`config.mk`:
```
export PLATFORM = asap7
export DESIGN_NAME = stopwatch_ctrl
export DESIGN_NICKNAME = d
export VERILOG_FILES = /design/src/rtl/stopwatch_pkg.sv /design/src/rtl/btn_edge.sv /design/src/rtl/stopwatch_ctrl.sv
export SDC_FILE = /design/constraint.sdc
export NUM_CORES = 1
export LEC_CHECK = 0
export ABC_AREA = 1
export BUFFER_PORTS_ARGS = -buffer_cell BUFx2_ASAP7_75t_R
export CAP_MARGIN = 20
export CORE_ASPECT_RATIO = 1.25
export CORE_MARGIN = 1
export CORE_UTILIZATION = 39
export CORNER = BC
export DETAILED_ROUTE_END_ITERATION = 12
export PLACE_DENSITY = 0.6
export SYNTH_ARGS = -nofsm -noshare
export SYNTH_HDL_FRONTEND = slang
export SYNTH_HIERARCHICAL = 1
export SYNTH_MINIMUM_KEEP_SIZE = 0
export SYNTH_SLANG_ARGS = --single-unit
```
`constraint.sdc`:
```
# times in ps, capacitances in fF
create_clock -name clk -period 280 [get_ports clk]
set_input_delay 84 -clock clk [delete_from_list [all_inputs] [get_ports clk]]
set_output_delay 84 -clock clk [all_outputs]
set_load 2 [all_outputs]
```
`src/rtl/stopwatch_pkg.sv`:
```
// rtl/stopwatch_pkg.sv - shared state encoding and limits for the stopwatch controller
package stopwatch_pkg;

  typedef enum logic [1:0] {
    ST_IDLE    = 2'b00,
    ST_RUNNING = 2'b01,
    ST_PAUSED  = 2'b10,
    ST_DONE    = 2'b11
  } state_t;

  localparam int         DEFAULT_TICK_DIV = 10;
  localparam logic [5:0] SEC_MAX          = 6'd59;

endpackage

```
`src/rtl/btn_edge.sv`:
```
// rtl/btn_edge.sv - rising-edge detector for one button level
module btn_edge (
  input  logic clk,
  input  logic rst,
  input  logic btn,
  output logic rise
);

  logic r_prev;

  // History resets high so a button held through reset yields no event.
  always_ff @(posedge clk) begin
    if (rst) begin
      r_prev <= 1'b1;
    end else begin
      r_prev <= btn;
    end
  end

  assign rise = btn & ~r_prev;

endmodule

```
`src/rtl/stopwatch_ctrl.sv`:
```
// rtl/stopwatch_ctrl.sv - stopwatch FSM, tick prescaler and lap capture registers
module stopwatch_ctrl
  import stopwatch_pkg::*;
#(
  parameter int TICK_DIV = DEFAULT_TICK_DIV,
  parameter int MAX_MIN  = 99
) (
  input  logic       clk,
  input  logic       rst,
  input  logic       start,
  input  logic       stop,
  input  logic       lap,
  input  logic       clear,
  input  logic [5:0] seconds,
  input  logic [6:0] minutes,
  output logic       cnt_en,
  output logic       cnt_clr,
  output logic [1:0] state,
  output logic       lap_valid,
  output logic [5:0] lap_sec,
  output logic [6:0] lap_min,
  output logic       done
);

  localparam logic [23:0] TICK_LAST = 24'(TICK_DIV - 1);
  localparam logic [6:0]  MIN_LAST  = 7'(MAX_MIN);

  logic w_start_ev, w_stop_ev, w_lap_ev, w_clear_ev;

  btn_edge u_start_edge (.clk(clk), .rst(rst), .btn(start), .rise(w_start_ev));
  btn_edge u_stop_edge  (.clk(clk), .rst(rst), .btn(stop),  .rise(w_stop_ev));
  btn_edge u_lap_edge   (.clk(clk), .rst(rst), .btn(lap),   .rise(w_lap_ev));
  btn_edge u_clear_edge (.clk(clk), .rst(rst), .btn(clear), .rise(w_clear_ev));

  state_t      r_state, w_state_nxt;
  logic [23:0] r_presc, w_presc_nxt;
  logic        r_cnt_en, w_cnt_en_nxt;
  logic        r_cnt_clr, w_cnt_clr_nxt;
  logic        r_lap_valid, w_lap_valid_nxt;
  logic [5:0]  r_lap_sec, w_lap_sec_nxt;
  logic [6:0]  r_lap_min, w_lap_min_nxt;

  logic w_tick, w_sat;

  assign w_tick = (r_presc == TICK_LAST);
  assign w_sat  = (seconds == SEC_MAX) && (minutes == MIN_LAST);

  // Event priority is the order of this if/else chain: clear, stop, start, then lap/count.
  always_comb begin
    w_state_nxt     = r_state;
    w_presc_nxt     = r_presc;
    w_cnt_en_nxt    = 1'b0;
    w_cnt_clr_nxt   = 1'b0;
    w_lap_valid_nxt = r_lap_valid;
    w_lap_sec_nxt   = r_lap_sec;
    w_lap_min_nxt   = r_lap_min;
    if (w_clear_ev) begin
      w_state_nxt     = ST_IDLE;
      w_presc_nxt     = 24'd0;
      w_cnt_clr_nxt   = 1'b1;
      w_lap_valid_nxt = 1'b0;
      w_lap_sec_nxt   = 6'd0;
      w_lap_min_nxt   = 7'd0;
    end else if (w_stop_ev && (r_state == ST_RUNNING)) begin
      w_state_nxt = ST_PAUSED;
    end else if (w_start_ev && ((r_state == ST_IDLE) || (r_state == ST_PAUSED))) begin
      w_state_nxt = ST_RUNNING;
      if (r_state == ST_IDLE) begin
        w_presc_nxt = 24'd0;
      end
    end else if (r_state == ST_RUNNING) begin
      if (w_lap_ev) begin
        w_lap_valid_nxt = 1'b1;
        w_lap_sec_nxt   = seconds;
        w_lap_min_nxt   = minutes;
      end
      if (w_tick) begin
        w_presc_nxt = 24'd0;
        // At MAX_MIN:59 the tick becomes the transition to DONE instead of an increment.
        if (w_sat) begin
          w_state_nxt = ST_DONE;
        end else begin
          w_cnt_en_nxt = 1'b1;
        end
      end else begin
        w_presc_nxt = r_presc + 24'd1;
      end
    end
  end

  always_ff @(posedge clk) begin
    if (rst) begin
      r_state     <= ST_IDLE;
      r_presc     <= 24'd0;
      r_cnt_en    <= 1'b0;
      r_cnt_clr   <= 1'b0;
      r_lap_valid <= 1'b0;
      r_lap_sec   <= 6'd0;
      r_lap_min   <= 7'd0;
    end else begin
      r_state     <= w_state_nxt;
      r_presc     <= w_presc_nxt;
      r_cnt_en    <= w_cnt_en_nxt;
      r_cnt_clr   <= w_cnt_clr_nxt;
      r_lap_valid <= w_lap_valid_nxt;
      r_lap_sec   <= w_lap_sec_nxt;
      r_lap_min   <= w_lap_min_nxt;
    end
  end

  assign cnt_en    = r_cnt_en;
  assign cnt_clr   = r_cnt_clr;
  assign state     = r_state;
  assign lap_valid = r_lap_valid;
  assign lap_sec   = r_lap_sec;
  assign lap_min   = r_lap_min;
  assign done      = (r_state == ST_DONE);

endmodule

```
* Word level (Yosys, flattened, before mapping) *
Index checks and enable logic that the tools add are counted.

cells by class
  muxes and demuxes = 11
  equality and inequality tests = 7
  bitwise operators = 12
  reduce and logical (&&, ||, !) cells = 18
  $add $sub $neg = 1

operators with widths
  kind                   count
  $mux 24                4
  $add 24x1->24 const B  1
  $eq 24x4->1 const B    1
  $mux 2                 5
  $reduce_and 3->1       3
  $reduce_bool 3->1      3
  $not 1->1              8
  $eq 7x7->1 const B     1
  $eq 6x6->1 const B     1
  $reduce_bool 2->1      3
  $reduce_or 6->1        1
  $and 1x1->1            4
  $eq 2x2->1 const B     2
  $reduce_and 4->1       1
  $logic_and 1x1->1      3
  $reduce_or 3->1        1
  $eq 2x1->1 const B     1
  $logic_not 2->1        1
  $mux 1                 2
  $ne 2x1->1 const B     1
  $reduce_or 2->1        1
  $logic_or 1x1->1       1

word-level totals
  register bits after elaboration = 46
  logic and storage cells = 61

* Longest topological paths before layout *
Gate-level depths: netlist (run 1).

  depth after elaboration = 7
  gate-level depth with buffers = 10

* Hierarchy *
The synthesis (run 1) kept the hierarchy.

by module, submodules not included
  module          cells an instance  seq. area each (sq um)  area an instance (sq um)  times used
  stopwatch_ctrl  297                12.247                  37.033                    1
  btn_edge        5                  0.292                   0.685                     4

* Worst setup path before layout (run 1) *
OpenSTA, ideal clock, no wires.

  path kind = in2reg
  start = input port clear
  end = register r_presc[16]
  data required time = 269.1 ps
  stages = 7
  arrival time = 220.4 ps
  library setup time = 10.9 ps
  slack = 48.6 ps
  cell sequence = AND2x4 -> NOR2x1 -> NAND2x1 -> INVx1 -> BUFx3 -> NAND2x1 -> NOR2x1

on the way
  cells in the longest elaborated chain, start to end = 2

ends and longest elaborated chain
  item                              RTL line               RTL
  start, declared                   stopwatch_ctrl.sv:13   input logic clear,
  $and 1x1->1                       btn_edge.sv:20         assign rise = btn & ~r_prev;
  $reduce_or 2->1 (no source line)  --
  end signal, assigned              stopwatch_ctrl.sv:102  r_presc <= w_presc_nxt;
  end, declared                     stopwatch_ctrl.sv:36   logic [23:0] r_presc, w_presc_nxt;

Every way passes these cells.
A chain may end at the register's enable or synchronous reset.

* Final worst setup path (run 1) *
  start = register r_state[0] (netlist: state[0])
  end = output port state[0]

RTL lines
  item                    RTL line               RTL
  start, declared         stopwatch_ctrl.sv:35   state_t r_state, w_state_nxt;
  start signal, assigned  stopwatch_ctrl.sv:101  r_state <= w_state_nxt;
  end, declared           stopwatch_ctrl.sv:18   output logic [1:0] state,

No word-level cell between the ends.

==> results by group, run 1 <==
STA
  • Worst slew margin: 72.4%
  • Final Hold Viols: 0
  • Setup violators final: 0
  • RSZ-0062 raised after global routing: no
  • Setup_tns: 0 ps
  • Hold slack: 36.8 ps
  • Fin. max-slew vios: 0
  • Fmax: 4180 MHz
  • Crit share post-route: 85.5%
  • Final clock skew: 2.64 ps
  • Worst-Margin Slew: 88.3 ps
  • Fin crit period: 239 ps

Critical path
  • Critical Path Sink Type: primary output
  • Crit path arrival time: 155 ps
  • CP Launch Type: flop
  • Worst setup path class: reg2out
  • Crit-path max FO: 8
  • CP Data Required Time: 196 ps

Synth
  • Cells after synthesis: 317
  • Synth top area share: 33.7%
  • Top-count cell post-synth: INVx1
  • Syn Nets: 336
  • Ys async rst share: 0%
  • Synthesis-stage register bit count: 46
  • Most common flop cell mapped by yosys: DFFHQNx1
  • Yosys warning count: 36
  • Average size of a mapped cell: 0.125 µm²
  • Post-synth top cells: 52 x INVx1, 46 x DFFHQNx1, 40 x NAND2x1
  • Post-Syn Area: 39.8 µm²
  • Yosys top cell by area: DFFHQNx1
  • Top cells by area, synth: DFFHQNx1 34%, NAND2x1 8.8%, NOR2x1 7.3%
  • Netlist cell types: 33
  • Part of the Yosys area used for sequential elements: 33.7%

CTS
  • Post-CTS setup buffers: 0
  • Clock Sink Count: 46
  • Clk slew on worst S/H paths: 20 ps
  • Root Driver: BUFx4
  • Clk Latency, worst-skew pair: 43 ps
  • CTS tree: built
  • Num CTS Buffers: 5
  • Max H-tree Level: 2
  • CTS max path bufs: 2
  • CTS Hold Buffers Added: 0
  • Post-CTS sizing: 0

Global route
  • Grt ovf: 0
  • First-pass GRT wire length: 1110 µm
  • Number of global-route vias before repair: 2444
  • All-Layer GR Usage: 5.68%
  • Largest net degree at the start of global routing: 28

Final layout
  • Diode count: 0
  • Multi-input logic area: 22.5 µm²
  • Flip-flop and latch area: 13.4 µm²
  • Nets@finish: 372
  • Layout area overhead: 13.0%
  • Fillers: 517
  • Share of cells above drive strength 1: 29.1%

Power
  • Pwr Density: 10200 nW/µm²
  • Leak pwr: 0.0259 µW
  • Worst VDD drop: 3.15 mV

Detailed routing
  • WL final: 674 µm
  • Iter 0 DRT Violations: 27
  • DRT M2 WL: 276 µm
  • Via-to-Cell Ratio: 5.82
  • ANT nets after route: 0
  • Vias: 2539
  • DR WL/cell: 1.55 µm
  • WL M4: 47 µm
  • TritonRoute pass-1 iters: 2
  • M3 Wirelength: 336 µm
  • Drt drc: 0

Outcome
  • Status: complete, no violations

Die
  • Die Height: 13.3 µm
  • Placeable Area: 99.2 µm²
  • FP Rows: 41
  • Die area: 147 µm²
  • I/O Pins: 38
  • Starting Density: 40.1%
  • Chip Width: 11.0 µm

Placed design
  • IO Port Bufs: 37
  • Post-DP HPWL: 527 µm
  • Placer Congestion: 0.500

Job
  • Max-Cap Viols: 0

Hold path
  • Min-Delay Path Class: reg2reg
==> layer usage <==
layer	part of all wire, %	global-route usage, %
M2	41	12.6
M3	50	11.9
M4	7.0	1.75
M5	2.1	1.40
M6	0	0
M7	0	0
==> final timing paths <==
check,startpoint,endpoint,slack [ps],cells past startpoint
worst max register to register,state[0],r_presc[11],55,9
worst max-delay path,state[0],state[0],41,2
worst min-delay path,lap_valid,lap_valid,37,1
worst min register to register,lap_valid,lap_valid,37,1
==> per-stage QoR <==
step	util, %	area [µm²]	instances	total power [µW]	worst slack (ps)
after global routing	45.3	45.0	436	470	34.6
after global placement	44.4	44.0	428	308	21.4
after CTS	45.3	45.0	436	462	39.5
after detailed placement	44.4	44.0	428	308	19.7
after floorplan	-	39.8	317	297	48.6
final	45.3	45.0	436	458	40.5
==> cell type report <==
type / instances / area share (%)
tap: 82 / 5.32
multi-input combinational: 202 / 50.1
clock buffer: 8 / 2.08
inverter: 58 / 6.03
timing repair buffer: 40 / 6.58
sequential: 46 / 29.8
==> sequential cells by signal (all words and copies together) (netlist names) <==
register,flops
cnt_clr,1
cnt_en,1
lap_min,7
u_start_edge/r_prev,1
u_stop_edge/r_prev,1
state,2
lap_valid,1
r_presc,24
u_clear_edge/r_prev,1
u_lap_edge/r_prev,1
lap_sec,6
==> logic make-up (layout without fill, tap and decap cells) <==
kind of cell    count (synthesis)  after routing  synth area share (%)
compound gates                 50             50                  14.5
buf+inv                        69            106                  9.60
flops                          46             46                  33.7
simple gates                  150            150                  41.3
xor+xnor                        2              2                 0.806
==> cell usage in the layout, fill, tap and decap left out, types with 4 or more instances in the layout <==
| cell | count |
|---|---|
| NAND2x2 | 9 |
| AND2x2 | 5 |
| DFFHQNx1 | 46 |
| NOR2x2 | 4 |
| BUFx4 | 5 |
| OA21x2 | 6 |
| BUFx2 | 38 |
| INVx2 | 4 |
| NOR3x1 | 15 |
| AND2x4 | 4 |
| AO21x1 | 6 |
| NAND3x1 | 11 |
| AND4x1 | 13 |
| OA211x2 | 14 |
| AND3x1 | 8 |
| NAND2x1 | 40 |
| OAI21x1 | 9 |
| INVx1 | 52 |
| AOI21x1 | 10 |
| NOR2x1 | 33 |
==> worst max-delay path, cell delays in order, from the launching register on <==
cell and delay (ps):
DFFHQNx1 71, INVx1 21, BUFx2 21
==> report_power, final <==
group,switching [µW],internal (µW),leakage (µW)
clock,80.2,80.1,0.000739
combinational,26.7,18.5,0.0177
sequential,3.78,249,0.00748
total,111,348,0.0259
(Power assumes the default switching activity.)
==> inputs of run 2 (changes only) <==
--- a/config.mk
+++ b/config.mk
@@ -8,10 +8,13 @@
 export ABC_AREA = 1
+export ABC_CLOCK_PERIOD_IN_PS = 280
 export BUFFER_PORTS_ARGS = -buffer_cell BUFx2_ASAP7_75t_R
 export CAP_MARGIN = 20
+export CELL_PAD_IN_SITES_DETAIL_PLACEMENT = 0
+export CELL_PAD_IN_SITES_GLOBAL_PLACEMENT = 2
 export CORE_ASPECT_RATIO = 1.25
 export CORE_MARGIN = 1
-export CORE_UTILIZATION = 39
+export CORE_UTILIZATION = 38
 export CORNER = BC
 export DETAILED_ROUTE_END_ITERATION = 12
-export PLACE_DENSITY = 0.6
+export PLACE_DENSITY = 0.83
 export SYNTH_ARGS = -nofsm -noshare
==> constraint.sdc (replaced) <==
# times in ps, capacitances in fF
create_clock -name clk -period 280 [get_ports clk]
set_input_delay 56 -clock clk [delete_from_list [all_inputs] [get_ports clk]]
set_output_delay 56 -clock clk [all_outputs]
set_load 2 [all_outputs]
==> results by group, run 2 (synthesized netlist as in run 1, its figures left out) <==
Critical path
  • CP Data Required Time: 316 ps (was 196 ps)
  • Worst setup path class: reg2reg (was reg2out)
  • Crit path arrival time: 264 ps (was 155 ps)
  • Crit-path max FO: 8 (unchanged)
  • CP Launch Type: flop (unchanged)
  • Critical Path Sink Type: flop (was primary output)

Hold path
  • Min-Delay Path Class: in2reg (was reg2reg)

Detailed routing
  • Iter 0 DRT Violations: 36 (was 27)
  • Via-to-Cell Ratio: 5.76 (was 5.82)
  • DR WL/cell: 1.61 µm (was 1.55 µm)
  • Vias: 2525 (was 2539)
  • Drt drc: 0 (unchanged)
  • TritonRoute pass-1 iters: 2 (unchanged)
  • WL final: 707 µm (was 674 µm)
  • ANT nets after route: 0 (unchanged)

Final layout
  • Share of cells above drive strength 1: 29.1% (unchanged)
  • Layout area overhead: 12.8% (was 13.0%)
  • Most common cell after layout, fill and taps aside: INVx1 (unchanged)
  • Flip-flop count of the largest register after layout: 24 (unchanged)
  • Most frequent cells in the layout: 52 x INVx1, 46 x DFFHQNx1, 40 x NAND2x1, 37 x BUFx2, 33 x NOR2x1 (was 52 x INVx1, 46 x DFFHQNx1, 40 x NAND2x1, 38 x BUFx2, 33 x NOR2x1)
  • Most flop-heavy register: r_presc (unchanged)
  • Fillers: 549 (was 517)
  • Diode count: 0 (unchanged)
  • Nets@finish: 372 (unchanged)

Die
  • Starting Density: 38.7% (was 40.1%)
  • Die area: 150 µm² (was 147 µm²)
  • Die Height: 13.4 µm (was 13.3 µm)
  • Chip Width: 11.2 µm (was 11.0 µm)
  • Placeable Area: 103 µm² (was 99.2 µm²)
  • FP Rows: 42 (was 41)
  • I/O Pins: 38 (unchanged)

CTS
  • CTS tree: built (unchanged)
  • Clk slew on worst S/H paths: 22 ps (was 20 ps)
  • Max H-tree Level: 2 (unchanged)
  • Post-CTS sizing: 0 (unchanged)
  • CTS max path bufs: 2 (unchanged)
  • Clock Sink Count: 46 (unchanged)
  • Num CTS Buffers: 5 (unchanged)
  • Root Driver: BUFx4 (unchanged)
  • Post-CTS setup buffers: 0 (unchanged)
  • Clk Latency, worst-skew pair: 44 ps (was 43 ps)
  • CTS Hold Buffers Added: 0 (unchanged)

STA
  • Setup violators final: 0 (unchanged)
  • Worst slew margin: 72.4% (about the same)
  • Fin crit period: 228 ps (was 239 ps)
  • Final clock skew: 3.08 ps (was 2.64 ps)
  • Final Hold Viols: 0 (unchanged)
  • RSZ-0062 raised after global routing: no (unchanged)
  • Hold slack: 21.9 ps (was 36.8 ps)
  • Fin. max-slew vios: 0 (unchanged)
  • Worst-Margin Slew: 88.5 ps (was 88.3 ps)
  • Crit share post-route: 81.3% (was 85.5%)
  • Fmax: 4390 MHz (was 4180 MHz)
  • Setup_tns: 0 ps (unchanged)

Placed design
  • Placer Congestion: 0.495 (was 0.500)
  • IO Port Bufs: 37 (unchanged)
  • Post-DP HPWL: 550 µm (was 527 µm)

Outcome
  • Status: complete, no violations (unchanged)

Global route
  • All-Layer GR Usage: 6.01% (was 5.68%)
  • Largest net degree at the start of global routing: 28 (unchanged)
  • First-pass GRT wire length: 1150 µm (was 1110 µm)
  • Grt ovf: 0 (unchanged)
  • Number of global-route vias before repair: 2429 (was 2444)

Power
  • Worst VDD drop: 3.39 mV (was 3.15 mV)
  • Leak pwr: 0.0257 µW (was 0.0259 µW)
  • Pwr Density: 9830 nW/µm² (was 10200 nW/µm²)

Job
  • Max-Cap Viols: 0 (unchanged)
-- run 2: area by class of cell --
cell class | instances | area [µm²] | area share (%)
repair buffers | 40 | 2.96 | 6.60
flip-flops and latches | 46 | 13.4 | 29.9
well taps | 84 | 2.45 | 5.46
clock inverters | 2 | 0.146 | 0.325
clock buffers | 6 | 0.627 | 1.40
multi-input cells | 202 | 22.5 | 50.3
inverters | 58 | 2.71 | 6.05
-- run 2: layer usage --
| layer | up-vias | wire length [µm] | global-route usage (%) |
|---|---|---|---|
| M1 | 1089 | - | - |
| M6 | 0 | 0 | 0 |
| M3 | 59 | 360 | 12.9 |
| M4 | 15 | 38 | 1.89 |
| M2 | 1362 | 289 | 12.5 |
| M7 | - | 0 | 0 |
| M5 | 0 | 18 | 1.72 |
-- run 2: worst max-delay path, cell delays in order, from the launching register on --
cell and delay (ps):
DFFHQNx1 69, NAND2x2 31, NOR2x2 15, OAI21x1 20
NOR2x2 21, NAND2x2 23, INVx4 8, NAND2x2 11
NAND2x2 9, NOR2x2 7
-- run 2: per-stage QoR --
stage	area [µm²]	std cells	utilization [%]	setup slack, ps	total power, µW
floorplan	39.8	317	-	76.6	297
global placement	44.1	430	42.8	49.5	308
detailed placement	44.1	430	42.8	46.7	309
CTS	44.8	438	43.6	53.1	445
global route	44.8	438	43.6	45.0	453
finish	44.8	438	43.6	52.4	441
-- run 2: power breakdown --
group	internal [µW]	total, µW	switching [µW]
logic	18.5	45.4	26.9
registers	249	253	3.78
clock network	55.5	143	87.4
-- run 2: final timing paths --
path | slack [ps] | cells after the start | startpoint | end
hold / removal | 22 | 3 | lap | u_lap_edge/r_prev
setup / recovery | 52 | 9 | state[0] | r_presc[11]
setup reg to reg | 52 | 9 | state[0] | r_presc[11]
hold reg to reg | 38 | 1 | lap_valid | lap_valid
==> inputs of run 3 (changes only) <==
- ABC_CLOCK_PERIOD_IN_PS: 280 -> 200
- CORE_UTILIZATION: 38 -> 34
- PLACE_DENSITY: 0.83 -> 0.78
- clock period: 280 -> 200 ps (I/O delays scaled with it)
==> results by group, run 3 (synthesized netlist as in run 1, its figures left out) <==
Outcome
  • Status: complete, no violations (unchanged)

STA
  • Fmax: 5220 MHz
  • Hold slack: 5.29 ps (was 21.9 ps)
  • RSZ-0062 raised after global routing: no (unchanged)
  • Fin. max-slew vios: 0 (unchanged)
  • Fin crit period: 191 ps
  • Setup violators final: 0 (unchanged)
  • Setup_tns: 0 ps (unchanged)
  • Final Hold Viols: 0 (unchanged)
  • Final clock skew: 3.58 ps (was 3.08 ps)
  • Worst slew margin: 85.1% (was 72.4%)
  • Crit share post-route: 95.7%
  • Worst-Margin Slew: 47.7 ps (was 88.5 ps)

Final layout
  • Layout Utilization: 41.6% (was 43.6%)
  • Most flop-heavy register: r_presc (unchanged)
  • Flip-flop count of the largest register after layout: 24 (unchanged)
  • Layout area overhead: 19.4% (was 12.8%)
  • Nets@finish: 394 (was 372)
  • Share of cells above drive strength 1: 33.5% (was 29.1%)
  • Most frequent cells in the layout: 52 x INVx1, 45 x DFFHQNx1, 40 x NAND2x1, 37 x BUFx2, 33 x NOR2x1 (was 52 x INVx1, 46 x DFFHQNx1, 40 x NAND2x1, 37 x BUFx2, 33 x NOR2x1)
  • Diode count: 0 (unchanged)
  • Most common cell after layout, fill and taps aside: INVx1 (unchanged)

Hold path
  • Hold Path Origin: stop (was lap)
  • Hold Crit Depth: 3 (unchanged)
  • Hold Path End: u_stop_edge/r_prev (was u_lap_edge/r_prev)
  • Min-Delay Path Class: in2reg (unchanged)

Power
  • Worst VDD drop: 6.90 mV (was 3.39 mV)
  • Pwr Density: 14600 nW/µm² (was 9830 nW/µm²)
  • Leak pwr: 0.0296 µW (was 0.0257 µW)

Placed design
  • Placer Congestion: 0.521 (was 0.495)
  • IO Port Bufs: 37 (unchanged)
  • Post-DP HPWL: 580 µm (was 550 µm)

CTS
  • Max H-tree Level: 2 (unchanged)
  • Clock Sink Count: 46 (unchanged)
  • Num CTS Buffers: 5 (unchanged)
  • CTS tree: built (unchanged)
  • CTS max path bufs: 2 (unchanged)
  • Root Driver: BUFx4 (unchanged)
  • Post-CTS setup buffers: 0 (unchanged)
  • Clk Latency, worst-skew pair: 45 ps (was 44 ps)
  • Post-CTS sizing: 0 (unchanged)
  • Clk slew on worst S/H paths: 23 ps (was 22 ps)
  • CTS Hold Buffers Added: 0 (unchanged)

Global route
  • GR Layer Usage M4: 1.71% (was 1.89%)
  • Largest net degree at the start of global routing: 28 (unchanged)
  • Number of global-route vias before repair: 2504 (was 2429)
  • M3 Use GR: 11.8% (was 12.9%)
  • GRT Max-Usage Layer: M2 (was M3)
  • All-Layer GR Usage: 5.77% (was 6.01%)
  • First-pass GRT wire length: 1210 µm (was 1150 µm)
  • M2 Resource Use GR: 12.9% (was 12.5%)
  • Grt ovf: 0 (unchanged)

Die
  • Die Height: 14.1 µm (was 13.4 µm)
  • Placeable Area: 114 µm² (was 103 µm²)
  • Starting Density: 34.8% (was 38.7%)
  • Die area: 165 µm² (was 150 µm²)
  • FP Rows: 44 (was 42)
  • Chip Width: 11.7 µm (was 11.2 µm)
  • I/O Pins: 38 (unchanged)

Critical path
  • Critical Path Sink Type: primary output (was flop)
  • Crit path arrival time: 151 ps (was 264 ps)
  • CP Launch Type: flop (unchanged)
  • Worst setup path class: reg2out (was reg2reg)
  • Flop-to-flop setup slack: 14 ps (was 52 ps)
  • CP Data Required Time: 160 ps (was 316 ps)
  • Critical R2R Launch: state[0] (unchanged)
  • Crit-path max FO: 5 (was 8)
  • R2R cell count: 7 (was 9)
  • End of the worst register-to-register path: r_presc[4] (was r_presc[11])

Detailed routing
  • ANT nets after route: 0 (unchanged)
  • TritonRoute pass-1 iters: 3 (was 2)
  • Drt drc: 0 (unchanged)
  • Via-to-Cell Ratio: 5.64 (was 5.76)
  • WL final: 732 µm (was 707 µm)
  • DR WL/cell: 1.58 µm (was 1.61 µm)
  • Vias: 2616 (was 2525)
  • Iter 0 DRT Violations: 43 (was 36)

Job
  • Max-Cap Viols: 0 (unchanged)
[run 3: cell types whose count changed in the layout (fill, tap and decap cells not counted), sizes merged]
| cell | delta |
|---|---|
| BUF | +22 |
[run 3: final cells by class]
type	instances	area [µm²]
repair buffers	62	5.06
inverters	58	2.71
fillers	584	66.7
clock buffers	6	0.948
clock inverters	2	0.219
multi-input cells	202	22.5
well taps	88	2.57
flip-flops and latches	46	13.4
[run 3: layer usage]
layer / routed length, µm / part of all wire, %
M7: 0 / 0
M6: 0 / 0
M5: 17 / 2.3
M4: 44 / 6.0
M3: 366 / 50
M2: 303 / 41
[run 3: worst max-delay path, cell delays in order (launching register included)]
cell and delay (ps):
DFFHQNx2 59, BUFx3 23, NOR2x1 8, BUFx2 15
[run 3: stage by stage]
stage | power, µW | instances | cell area, µm² | setup WS, ps
global route | 711 | 464 | 47.5 | 2.70
global placement | 436 | 456 | 46.3 | 3.76
detailed placement | 436 | 456 | 46.3 | 2.77
finish | 693 | 464 | 47.5 | 8.59
CTS | 700 | 464 | 47.5 | 1.83
floorplan | 416 | 317 | 39.8 | 7.55
[run 3: worst max path at each step]
stage / from / endpoint / slack, ps / cells past startpoint
after floorplan: state[0] / r_presc[13] / 8 / 9
after global placement: start / r_presc[9] / 4 / 8
after detailed placement: start / r_presc[9] / 3 / 8
after CTS: state[0] / done / 2 / 3
after global routing: state[0] / done / 3 / 3
final: state[0] / done / 9 / 3
[run 3: power breakdown]
| part | total [µW] | leakage [µW] | internal (µW) | switching, µW |
|---|---|---|---|---|
| Combinational | 69.4 | 0.0211 | 29.3 | 40.1 |
| Sequential | 352 | 0.00753 | 348 | 3.77 |
| Clock | 271 | 0.00102 | 136 | 135 |
